--- config.mk ---
export PLATFORM = asap7
export DESIGN_NAME = fish_sprite_ctrl
export DESIGN_NICKNAME = d
export VERILOG_FILES = /design/src/rtl/fish_pkg.sv /design/src/rtl/fish_motion.sv /design/src/rtl/fish_sprite_ctrl.sv
export SDC_FILE = /design/constraint.sdc
export NUM_CORES = 1
export LEC_CHECK = 0
export ABC_AREA = 1
export BUFFER_PORTS_ARGS = -buffer_cell BUFx2_ASAP7_75t_R
export CORE_MARGIN = 0.5
export CORE_UTILIZATION = 35
export CORNER = BC
export CTS_CLUSTER_DIAMETER = 15
export DETAILED_ROUTE_END_ITERATION = 8
export PLACE_DENSITY = 0.63
export SETUP_SLACK_MARGIN = 40.0
export SYNTH_ARGS = -nofsm -noshare
export SYNTH_HDL_FRONTEND = slang
export SYNTH_SLANG_ARGS = --single-unit
--- constraint.sdc ---
# times in ps, capacitances in fF
create_clock -name clk -period 680 [get_ports clk]
set_input_delay 102 -clock clk [delete_from_list [all_inputs] [get_ports clk]]
set_output_delay 102 -clock clk [all_outputs]
set_load 2 [all_outputs]
--- src/rtl/fish_pkg.sv ---
// Shared constants and state encoding for the fish sprite controller.
package fish_pkg;

  localparam int unsigned SPRITE_W = 32;
  localparam int unsigned SPRITE_H = 16;
  localparam logic [11:0] TRANSPARENT = 12'h0F0;

  typedef enum logic [1:0] {
    StIdle   = 2'd0,
    StSwimR  = 2'd1,
    StSwimL  = 2'd2,
    StCaught = 2'd3
  } fish_state_e;

endpackage

--- src/rtl/fish_motion.sv ---
// Fish motion FSM: swim direction, x position, animation frame and respawn timer.
// Everything except the catch transition advances only on refresh_tick.
module fish_motion
  import fish_pkg::*;
#(
  parameter int unsigned X_MIN         = 0,
  parameter int unsigned X_MAX         = 640,
  parameter int unsigned X_INIT        = 100,
  parameter int unsigned SPEED         = 1,
  parameter int unsigned ANIM_TICKS    = 8,
  parameter int unsigned RESPAWN_TICKS = 120
) (
  input  logic        clk,
  input  logic        reset_n,
  input  logic        refresh_tick,
  input  logic        enable,
  input  logic        caught,
  output fish_state_e state,
  output logic [9:0]  x,
  output logic        rom_sel
);

  localparam logic [9:0]  XRight    = 10'(X_MAX - SPRITE_W);
  localparam logic [9:0]  XMinVal   = 10'(X_MIN);
  localparam logic [9:0]  XInitVal  = 10'(X_INIT);
  localparam logic [9:0]  Speed10   = 10'(SPEED);
  localparam logic [10:0] Speed11   = 11'(SPEED);
  localparam logic [10:0] XLeftLim  = 11'(X_MIN + SPEED);
  localparam logic [15:0] AnimLast  = 16'(ANIM_TICKS - 1);
  localparam logic [15:0] RespLast  = 16'(RESPAWN_TICKS - 1);

  fish_state_e state_q, state_d;
  logic [9:0]  x_q, x_d;
  logic        sel_q, sel_d;
  logic [15:0] anim_q, anim_d;
  logic [15:0] resp_q, resp_d;
  logic        anim_adv;
  logic [10:0] x_plus;

  assign x_plus = {1'b0, x_q} + Speed11;

  always_ff @(posedge clk or negedge reset_n) begin
    if (!reset_n) begin
      state_q <= StIdle;
      x_q     <= XInitVal;
      sel_q   <= 1'b0;
      anim_q  <= '0;
      resp_q  <= '0;
    end else begin
      state_q <= state_d;
      x_q     <= x_d;
      sel_q   <= sel_d;
      anim_q  <= anim_d;
      resp_q  <= resp_d;
    end
  end

  always_comb begin
    state_d  = state_q;
    x_d      = x_q;
    sel_d    = sel_q;
    anim_d   = anim_q;
    resp_d   = resp_q;
    anim_adv = 1'b0;

    // A catch pulse beats a coincident refresh tick.
    if (caught && (state_q == StSwimR || state_q == StSwimL)) begin
      state_d = StCaught;
      resp_d  = '0;
    end else if (refresh_tick) begin
      unique case (state_q)
        StIdle: begin
          if (enable) state_d = StSwimR;
        end
        StSwimR: begin
          if (!enable) begin
            state_d = StIdle;
          end else begin
            anim_adv = 1'b1;
            if (x_plus >= {1'b0, XRight}) begin
              x_d     = XRight;
              state_d = StSwimL;
            end else begin
              x_d = x_plus[9:0];
            end
          end
        end
        StSwimL: begin
          if (!enable) begin
            state_d = StIdle;
          end else begin
            anim_adv = 1'b1;
            if ({1'b0, x_q} <= XLeftLim) begin
              x_d     = XMinVal;
              state_d = StSwimR;
            end else begin
              x_d = x_q - Speed10;
            end
          end
        end
        StCaught: begin
          if (resp_q == RespLast) begin
            state_d = StSwimR;
            x_d     = XInitVal;
            resp_d  = '0;
          end else begin
            resp_d = resp_q + 16'd1;
          end
        end
      endcase
    end

    if (anim_adv) begin
      if (anim_q == AnimLast) begin
        anim_d = '0;
        sel_d  = ~sel_q;
      end else begin
        anim_d = anim_q + 16'd1;
      end
    end
  end

  assign state   = state_q;
  assign x       = x_q;
  assign rom_sel = sel_q;

endmodule

--- src/rtl/fish_sprite_ctrl.sv ---
// Fish sprite sequencer: ROM addressing from scan position, hit detection and
// a two-stage pipeline that aligns the hit flag with the 1-cycle ROM and keys transparency.
module fish_sprite_ctrl
  import fish_pkg::*;
#(
  parameter int unsigned X_MIN         = 0,
  parameter int unsigned X_MAX         = 640,
  parameter int unsigned X_INIT        = 100,
  parameter int unsigned Y_POS         = 300,
  parameter int unsigned SPEED         = 1,
  parameter int unsigned ANIM_TICKS    = 8,
  parameter int unsigned RESPAWN_TICKS = 120
) (
  input  logic        clk,
  input  logic        reset_n,
  input  logic        refresh_tick,
  input  logic        enable,
  input  logic        caught,
  input  logic        video_on,
  input  logic [9:0]  pixel_x,
  input  logic [9:0]  pixel_y,
  output logic [3:0]  rom_row,
  output logic [4:0]  rom_col,
  output logic        rom_sel,
  input  logic [11:0] color_in,
  output logic        fish_on,
  output logic [11:0] rgb,
  output logic [9:0]  fish_x,
  output logic [9:0]  fish_y,
  output logic [1:0]  fish_state
);

  localparam logic [10:0] YTop = 11'(Y_POS);
  localparam logic [10:0] YEnd = 11'(Y_POS + SPRITE_H);
  localparam logic [10:0] SprW = 11'(SPRITE_W);
  localparam logic [3:0]  YLow = 4'(Y_POS);

  fish_state_e state;
  logic [9:0]  x;
  logic [10:0] px, py, x_lo, x_hi;
  logic [4:0]  dx;
  logic        hit, hit_d;
  logic        fish_on_q;
  logic [11:0] rgb_q;

  fish_motion #(
    .X_MIN         (X_MIN),
    .X_MAX         (X_MAX),
    .X_INIT        (X_INIT),
    .SPEED         (SPEED),
    .ANIM_TICKS    (ANIM_TICKS),
    .RESPAWN_TICKS (RESPAWN_TICKS)
  ) u_motion (
    .clk          (clk),
    .reset_n      (reset_n),
    .refresh_tick (refresh_tick),
    .enable       (enable),
    .caught       (caught),
    .state        (state),
    .x            (x),
    .rom_sel      (rom_sel)
  );

  // Offsets only need their low bits; the box test below guarantees they are in range.
  assign dx      = pixel_x[4:0] - x[4:0];
  assign rom_row = pixel_y[3:0] - YLow;
  assign rom_col = (state == StSwimL) ? (5'd31 - dx) : dx;

  // 11-bit compares so x+32 never wraps.
  assign px   = {1'b0, pixel_x};
  assign py   = {1'b0, pixel_y};
  assign x_lo = {1'b0, x};
  assign x_hi = x_lo + SprW;

  assign hit = video_on && (px >= x_lo) && (px < x_hi) && (py >= YTop) && (py < YEnd)
               && (state != StCaught);

  always_ff @(posedge clk or negedge reset_n) begin
    if (!reset_n) begin
      hit_d     <= 1'b0;
      fish_on_q <= 1'b0;
      rgb_q     <= '0;
    end else begin
      hit_d     <= hit;
      fish_on_q <= hit_d && (color_in != TRANSPARENT);
      rgb_q     <= (hit_d && (color_in != TRANSPARENT)) ? color_in : 12'h000;
    end
  end

  assign fish_on    = fish_on_q;
  assign rgb        = rgb_q;
  assign fish_x     = x;
  assign fish_y     = 10'(Y_POS);
  assign fish_state = state;

endmodule

==> results of run 1 <==
==> registers in the layout, summed over array words and instances, names as in the netlist <==
signal and cells:
u_motion.anim_q 16, u_motion.state 2, u_motion.x 10, u_motion.resp_q 16, rgb 12, u_motion.rom_sel 1, fish_on 1, hit_d 1
==> through the flow <==
| step | hold WS [ps] | power [µW] | cell area (µm²) |
|---|---|---|---|
| floorplan | 38.56 | 597.9 | 68.66 |
| global placement | 39.80 | 648.1 | 74.37 |
| detailed placement | 41.23 | 650.5 | 74.37 |
| CTS | 41.39 | 759.5 | 76.17 |
| global route | 42.72 | 785.7 | 76.17 |
| finish | 41.12 | 755.2 | 76.17 |
==> report_power, final <==
group / switching, µW / total [µW] / internal, µW
clock network: 52.9 / 108 / 55.3
registers: 61.2 / 200 / 139
logic: 239 / 447 / 208
==> cells by family after synthesis <==
family | after synthesis
XOR/XNOR | 36
buffers and inverters | 109
adder cells (fa/ha/maj) | 4
AND/OR/NAND/NOR | 202
flip-flops | 59
other | 2
AO/OA/AOI/OAI | 86
==> critical path, stage by stage (launching register included) <==
cell,delay (ps)
DFFASRHQNx1,64
OR2x2,28
FAx1,25
FAx1,30
XOR2x2,32
XOR2x2,23
BUFx2,15
==> layer usage <==
metal | GRT usage (%) | share of wire (%) | wire (µm) | vias to the layer above
M1 | - | - | - | 1735
M2 | 16.01 | 44 | 490 | 2400
M3 | 12.79 | 47 | 528 | 161
M4 | 2.347 | 5.6 | 63 | 54
M5 | 1.956 | 3.1 | 35 | 0
M6 | 0 | 0 | 0 | 0
M7 | 0 | 0 | 0 | -
==> synthesized netlist by cell type (3+ instances only) <==
cell | n | area share [%]
AND2x2 | 26 | 3.5
AND2x4 | 7 | 1.6
AND3x1 | 12 | 1.6
AND3x2 | 3 | 0.47
AND4x1 | 3 | 0.47
AO21x1 | 12 | 1.6
AOI211x1 | 3 | 0.80
AOI21x1 | 18 | 3.2
BUFx2 | 14 | 1.6
BUFx3 | 8 | 1.1
DFFASRHQNx1 | 59 | 34
INVx1 | 75 | 5.0
INVx2 | 6 | 0.53
NAND2x1 | 67 | 8.9
NAND2x2 | 4 | 0.89
NAND3x1 | 11 | 2.7
NOR2x1 | 39 | 5.2
NOR2x2 | 4 | 0.89
NOR3x1 | 9 | 2.2
OA21x2 | 16 | 2.5
OAI21x1 | 24 | 4.3
OAI22x1 | 4 | 0.89
OR4x1 | 10 | 1.6
OR5x1 | 3 | 0.53
XOR2x2 | 35 | 8.5
==> area by class of cell <==
cell class              count  area (µm²)
well taps                 100       2.916
repair buffers             69       5.045
clock buffers              11       1.385
inverters                  85       4.112
tie cells                  69       3.018
fillers                   935       108.3
multi-input cells         328       36.92
clock inverters             5      0.4082
flip-flops and latches     59       22.37
==> final timing paths <==
check	from	endpoint	slack, ps	cells after the start
max	u_motion.x[0]	rom_col[3]	314	6
min	u_motion.anim_q[1]	u_motion.anim_q[1]	41	1
max reg2reg	u_motion.state[1]	u_motion.anim_q[8]	374	10
min reg2reg	u_motion.anim_q[1]	u_motion.anim_q[1]	41	1
max in group asynchronous	reset_n	u_motion.x[6]	507	2
min in group asynchronous	reset_n	u_motion.anim_q[8]	57	1
==> impl_metrics.tcl, run 1 <==
set metrics [dict create \
    synth_comb_area_leader "simple AND/OR/NAND/NOR gates" \
    slew_violations 0 \
    cp-start-kind "flop" \
    firstDrtPassIters 2 \
    nNetsFinal 661 \
    synthAdderAreaFrac_pct 1.020 \
    core_um2 184.4 \
    clock-sinks 59 \
    vias_per_cell 5.992 \
    cts_made_buffers 9 \
    start_util_pct 35.64 \
    yosys_warnings 1 \
    stdcell_count 726 \
    power_leakage_uw 0.04043 \
    die_x_um 14.70 \
    hold_viol_final 0 \
    cts-htree-levels 3 \
    fp.dieH_um 14.70 \
    rsz0062_at_grt "false" \
    fmax_ghz 2.730 \
    layout_common_cells "INVx1, BUFx2, NAND2x1, TIEHIx1, DFFASRHQNx1" \
    grt_pass1_wl_um 1889 \
    ys.flop_type "DFFASRHQNx1" \
    groute.usage.overall_pct 6.742 \
    clkTransAtPathRegs_ps 16 \
    worst_setup_path_end_kind "output pin" \
    gr-total-overflow 0 \
    ys_async_sr_fraction_pct 100.0 \
    fin_tns_setup_ps 0 \
    hp-class "flop to flop" \
    cellPowerDensity_mw_per_mm2 9915 \
    setup_viol 0 \
    routedWlPerCell_um 1.540 \
    cts_hold_buf 0 \
    critPathArrivalTime_ps 264 \
    antenna-diode-count 0 \
    ant_nets 0 \
    final_common_cell "INVx1" \
    drive_above_1_share_pct 31.95 \
    root_buffer "BUFx4" \
    synth_xor_area_share_pct 8.784 \
    maxCapViolations 0 \
    fin_crit_sh_pct 53.86 \
    synth.distinct_cells 44 \
    gp_congestion 0.5151 \
    io_buffers 68 \
    areaGrowthSynthToFinish_pct 15.88 \
    rows 50 \
    period_minus_slack_ps 366.3 \
    synth-compound-area-share_pct 15.13 \
    yosysSeqAreaShare_pct 34.03 \
    grt_max_degree 48 \
    die_area_um2 216.2 \
    synth.avg_cell_area_um2 0.1320 \
    synth_seq_cells 59 \
    synthCells 498 \
    pre_cts_slack_ps 320.4 \
    drc 0 \
    cts-resized-gates 0 \
    yosys.area_share.simple_pct 31.23 \
    slew_headroom_pct 52.04 \
    dp_hpwl_um 898.9 \
    cp_max_fo 6 \
    first_global_vias 4264 \
    worst_slack_ps 313.7 \
    clk_path_buf_depth 2 \
    final_util_pct 41.30 \
    tightest_slew_ps 153.5 \
    tritoncts "done" \
    num_io_pins 83 \
    cts_setup_buffers 0 \
    ir_drop_v 0.001801 \
    status "finished, final reports clean" \
    dp.cells 710 \
    drt_iter0_drc 54 \
    vias 4350 \
    path_class "flop to output pin" \
    cp_data_required_time_ps 578 \
    totalWireLength_um 1118 \
    clk_latency_ps 47 \
    syn_area_um2 65.73 \
    finClkSkew_ps 2.713 \
]
No activity file was read; power rests on OpenSTA's default activity.
==> inputs of run 2 (changes only) <==
==> constraint.sdc (replaced) <==
# times in ps, capacitances in fF
create_clock -name clk -period 340 [get_ports clk]
set_input_delay 51 -clock clk [delete_from_list [all_inputs] [get_ports clk]]
set_output_delay 51 -clock clk [all_outputs]
set_load 2 [all_outputs]
==> impl_metrics.tcl, run 2 (synthesized netlist as in run 1, its figures left out) <==
set metrics [dict create \
    antenna-diode-count 0 \
    gr-total-overflow 0 \
    drt_iter0_drc 61 \
    clkTransAtPathRegs_ps 17 \
    first_global_vias 4399 \
    fin_crit_sh_pct 84.59 \
    die_area_um2 216.2 \
    vias 4433 \
    root_buffer "BUFx4" \
    cts_made_buffers 9 \
    firstDrtPassIters 2 \
    groute.usage.overall_pct 7.330 \
    final_common_cell "INVx1" \
    tightest_slew_ps 141.3 \
    final_util_pct 41.98 \
    rsz0062_at_grt "false" \
    maxCapViolations 0 \
    slew_headroom_pct 55.84 \
    fin_tns_setup_ps 0 \
    vias_per_cell 5.999 \
    grt_max_degree 38 \
    clock-sinks 59 \
    fp.dieH_um 14.70 \
    hold_viol_final 0 \
    dp_hpwl_um 953.9 \
    rows 50 \
    drive_above_1_share_pct 33.49 \
    drc 0 \
    path_class "flop to output pin" \
    dp.cells 714 \
    setup_viol 0 \
    die_x_um 14.70 \
    layout_common_cells "INVx1, BUFx2, NAND2x1, TIEHIx1, DFFASRHQNx1" \
    hp-class "input pin to flop" \
    status "finished, final reports clean" \
    nNetsFinal 674 \
    cp-start-kind "flop" \
    grt_pass1_wl_um 2022 \
    cellPowerDensity_mw_per_mm2 20110 \
    num_io_pins 83 \
    start_util_pct 35.64 \
    tritoncts "done" \
    worst_setup_path_end_kind "output pin" \
    power_uw 1557 \
    totalWireLength_um 1194 \
    fmax_ghz 3.477 \
    power_leakage_uw 0.04156 \
    io_buffers 68 \
    clk_latency_ps 47 \
    cp_max_fo 2 \
    cp_data_required_time_ps 289 \
    clk_path_buf_depth 2 \
    period_minus_slack_ps 287.6 \
    cts-htree-levels 3 \
    critPathArrivalTime_ps 237 \
    ir_drop_v 0.004079 \
    finClkSkew_ps 3.107 \
    areaGrowthSynthToFinish_pct 17.81 \
    ant_nets 0 \
    stdcell_count 739 \
    slew_violations 0 \
    core_um2 184.4 \
    routedWlPerCell_um 1.616 \
    gp_congestion 0.5438 \
]
run 2: routing by layer:
layer	vias to the layer above	global-route usage [%]	wire length (µm)
M1	1762	-	-
M5	0	2.091	37
M4	53	2.254	76
M3	179	14.30	576
M6	0	0	0
M2	2439	17.23	504
M7	-	0	0
run 2: path summary, 6_finish.rpt:
path / slack (ps) / end / startpoint / cells after the start
worst min register to register: 41 / u_motion.anim_q[1] / u_motion.anim_q[1] / 1
worst max-delay path: 52 / rom_col[3] / u_motion.x[0] / 6
worst min-delay path: 14 / rgb[0] / color_in[0] / 2
max in group asynchronous: 251 / u_motion.resp_q[10] / reset_n / 2
worst max register to register: 65 / u_motion.x[5] / u_motion.state[1] / 11
min in group asynchronous: 19 / u_motion.anim_q[9] / reset_n / 1
run 2: timing repair:
item,CTS,global route
hold buffers,0,0
pin swaps,0,0
resized for setup,1,0
cloned,0,0
setup buffers,2,7
endpoints found under the setup margin,3,2
run 2: report_power, final:
| group | switching, µW | internal, µW | total [µW] |
|---|---|---|---|
| sequential | 84.7 | 278 | 362 |
| combinational | 531 | 446 | 977 |
| clock | 107 | 111 | 218 |
run 2: per-stage QoR:
stage          hold slack (ps)  instance area (µm²)  setup slack (ps)
6_report                 13.75                77.43             52.39
3_3_place_gp             40.06                74.72             73.10
2_1_floorplan            25.21                68.66             106.6
4_1_cts                  12.87                76.71             42.47
5_1_grt                  9.951                77.43             41.61
3_5_place_dp             41.19                74.72             69.72
run 2: worst max-delay path, cell delays in order, from the launching register on:
cell,delay [ps]
DFFASRHQNx1,46
OR2x2,22
FAx1,24
FAx1,28
XOR2x2,31
XOR2x2,23
BUFx2,15
run 2: area by class of cell:
class | instances | area [µm²]
Timing Repair Buffer | 82 | 6.299
Fill cell | 925 | 107.0
Inverter | 85 | 4.126
Tap cell | 100 | 2.916
Sequential cell | 59 | 22.37
Clock buffer | 11 | 1.385
Tie cell | 69 | 3.018
Multi-Input combinational cell | 328 | 36.92
Clock inverter | 5 | 0.4082
==> inputs of run 3 (changes only) <==
==> constraint.sdc (replaced) <==
# times in ps, capacitances in fF
create_clock -name clk -period 290 [get_ports clk]
set_input_delay 43.5 -clock clk [delete_from_list [all_inputs] [get_ports clk]]
set_output_delay 43.5 -clock clk [all_outputs]
set_load 2 [all_outputs]
==> impl_metrics.tcl, run 3 (synthesized netlist as in run 1, its figures left out) <==
set metrics [dict create \
    worst_setup_path_end_kind "output pin" \
    layout_common_cells "INVx1, NAND2x1, BUFx2, TIEHIx1, DFFASRHQNx1" \
    maxCapViolations 0 \
    ant_nets 0 \
    sequentialPowerShare_pct 21.5 \
    final_common_cell "INVx1" \
    fmax_ghz 3.689 \
    finClkSkew_ps 2.992 \
    worstSetupEndpoint "rom_col[3]" \
    vias 4453 \
    m4WireLength_um 86 \
    dp_hpwl_um 951.4 \
    cp-startpoint "u_motion.x[0]" \
    sw_frac_of_total_pct 46.69 \
    route.m3.wl_um 552 \
    worst_slack_ps 18.92 \
    firstDrtPassIters 3 \
    path_class "flop to output pin" \
    core_um2 184.4 \
    hp-class "input pin to async pin" \
    cp_max_fo 2 \
    reg2reg_depth 11 \
    clock-sinks 59 \
    hold_viol_final 0 \
    drt-m2-wl_um 509 \
    clkTransAtPathRegs_ps 17 \
    gp_congestion 0.5204 \
    first_global_vias 4386 \
    cp-start-kind "flop" \
    p_sw_uw 872.8 \
    setup_viol 0 \
    io_buffers 68 \
    num_io_pins 83 \
    fp.dieH_um 14.70 \
    drt_iter0_drc 101 \
    cts_made_buffers 9 \
    fin_tns_setup_ps 0 \
    gr-total-overflow 0 \
    fin_crit_sh_pct 93.48 \
    cellPowerDensity_mw_per_mm2 23580 \
    setup.reg_to_reg.worst_slack_ps 48 \
    rsz0062_at_grt "true" \
    drc 0 \
    die_x_um 14.70 \
    root_buffer "BUFx4" \
    routedWlPerCell_um 1.568 \
    power_leakage_uw 0.04323 \
    post-route-cell-area_um2 79.27 \
    cts-htree-levels 3 \
    clk_latency_ps 47 \
    tritoncts "done" \
    ir_drop_v 0.005641 \
    final_util_pct 42.98 \
    pwr-share-clk_pct 12.0 \
    tightest_slew_ps 90.74 \
    status "finished, final reports clean" \
    grt_max_degree 41 \
    rows 50 \
    period_minus_slack_ps 271.1 \
    groute.usage.overall_pct 7.152 \
    comb_power_share_pct 66.5 \
    clk_path_buf_depth 2 \
    nNetsFinal 692 \
    drive_above_1_share_pct 35.77 \
    slew_headroom_pct 71.64 \
    slew_violations 0 \
    pre_cts_slack_ps 40.76 \
    totalWireLength_um 1187 \
    fillerInstances 952 \
    cp_data_required_time_ps 247 \
    rr_startpoint "u_motion.state[0]" \
    critPathArrivalTime_ps 228 \
    r2r-end "u_motion.resp_q[9]" \
    areaGrowthSynthToFinish_pct 20.61 \
    start_util_pct 35.64 \
    antenna-diode-count 0 \
    grt_pass1_wl_um 1991 \
    internal_power_uw 996.6 \
    die_area_um2 216.2 \
    placed_cell_area_um2 75.31 \
    vias_per_cell 5.882 \
]
==> run 3: cell types whose count changed in the layout (fill, tap and decap cells not counted), sizes merged <==
cell,previous run,this run
BUF,93,109
CKINVDC,0,1
INV,90,91
==> run 3: power by group through the flow <==
stage / combinational (µW) / sequential, µW / clock, µW
finish: 1240 / 403 / 224
detailed placement: 1130 / 426 / 0
global placement: 1120 / 427 / 0
CTS: 1200 / 403 / 228
global route: 1300 / 407 / 239
floorplan: 1010 / 392 / 0
==> run 3: metrics by stage <==
step                power, µW  hold slack (ps)  std cells
floorplan                1402            17.71        565
global placement         1550            39.47        720
detailed placement       1557            40.08        720
CTS                      1834            3.462        746
global route             1945            1.565        757
finish                   1869            3.178        757
==> run 3: area by class of cell <==
type / count / area [µm²] / area share, %
clock buffer: 9 / 0.9185 / 1.159
clock inverter: 7 / 0.8311 / 1.048
inverter: 85 / 4.170 / 5.260
multi-input combinational: 328 / 36.97 / 46.64
sequential: 59 / 22.37 / 28.21
tap: 100 / 2.916 / 3.678
tie: 69 / 3.018 / 3.807
timing repair buffer: 100 / 8.077 / 10.19
==> run 3: repair_timing <==
| action | CTS | global route |
|---|---|---|
| endpoints found under the setup margin | 7 | 14 |
| hold endpoints to repair | 0 | 0 |
| pin swaps | 7 | 3 |
| gates resized for setup | 9 | 3 |
| hold buffers | 0 | 0 |
| setup buffers | 10 | 11 |
==> run 3: how the worst min path moves through the flow <==
stage	startpoint	endpoint	slack, ps	cells after the start
2_1_floorplan	reset_n	u_motion.x[2]	18	0
3_3_place_gp	u_motion.anim_q[1]	u_motion.anim_q[1]	39	1
3_5_place_dp	u_motion.anim_q[1]	u_motion.anim_q[1]	40	1
4_1_cts	reset_n	u_motion.anim_q[8]	3	1
5_1_grt	color_in[1]	rgb[1]	2	2
6_report	reset_n	u_motion.anim_q[9]	3	1
==> run 3: worst max-delay path, cell delays in order, from the launching register on <==
cell and delay (ps):
DFFASRHQNx1 44, OR2x2 20, FAx1 26, FAx1 23
XOR2x2 29, XOR2x2 23, BUFx3 13
==> run 3: layer usage <==
metal	vias up	global-route usage (%)	share of wire, %
M3	188	13.51	47
M5	0	2.111	3.3
M7	-	0	0
M6	0	0	0
M2	2417	17.20	43
M1	1798	-	-
M4	50	2.310	7.2
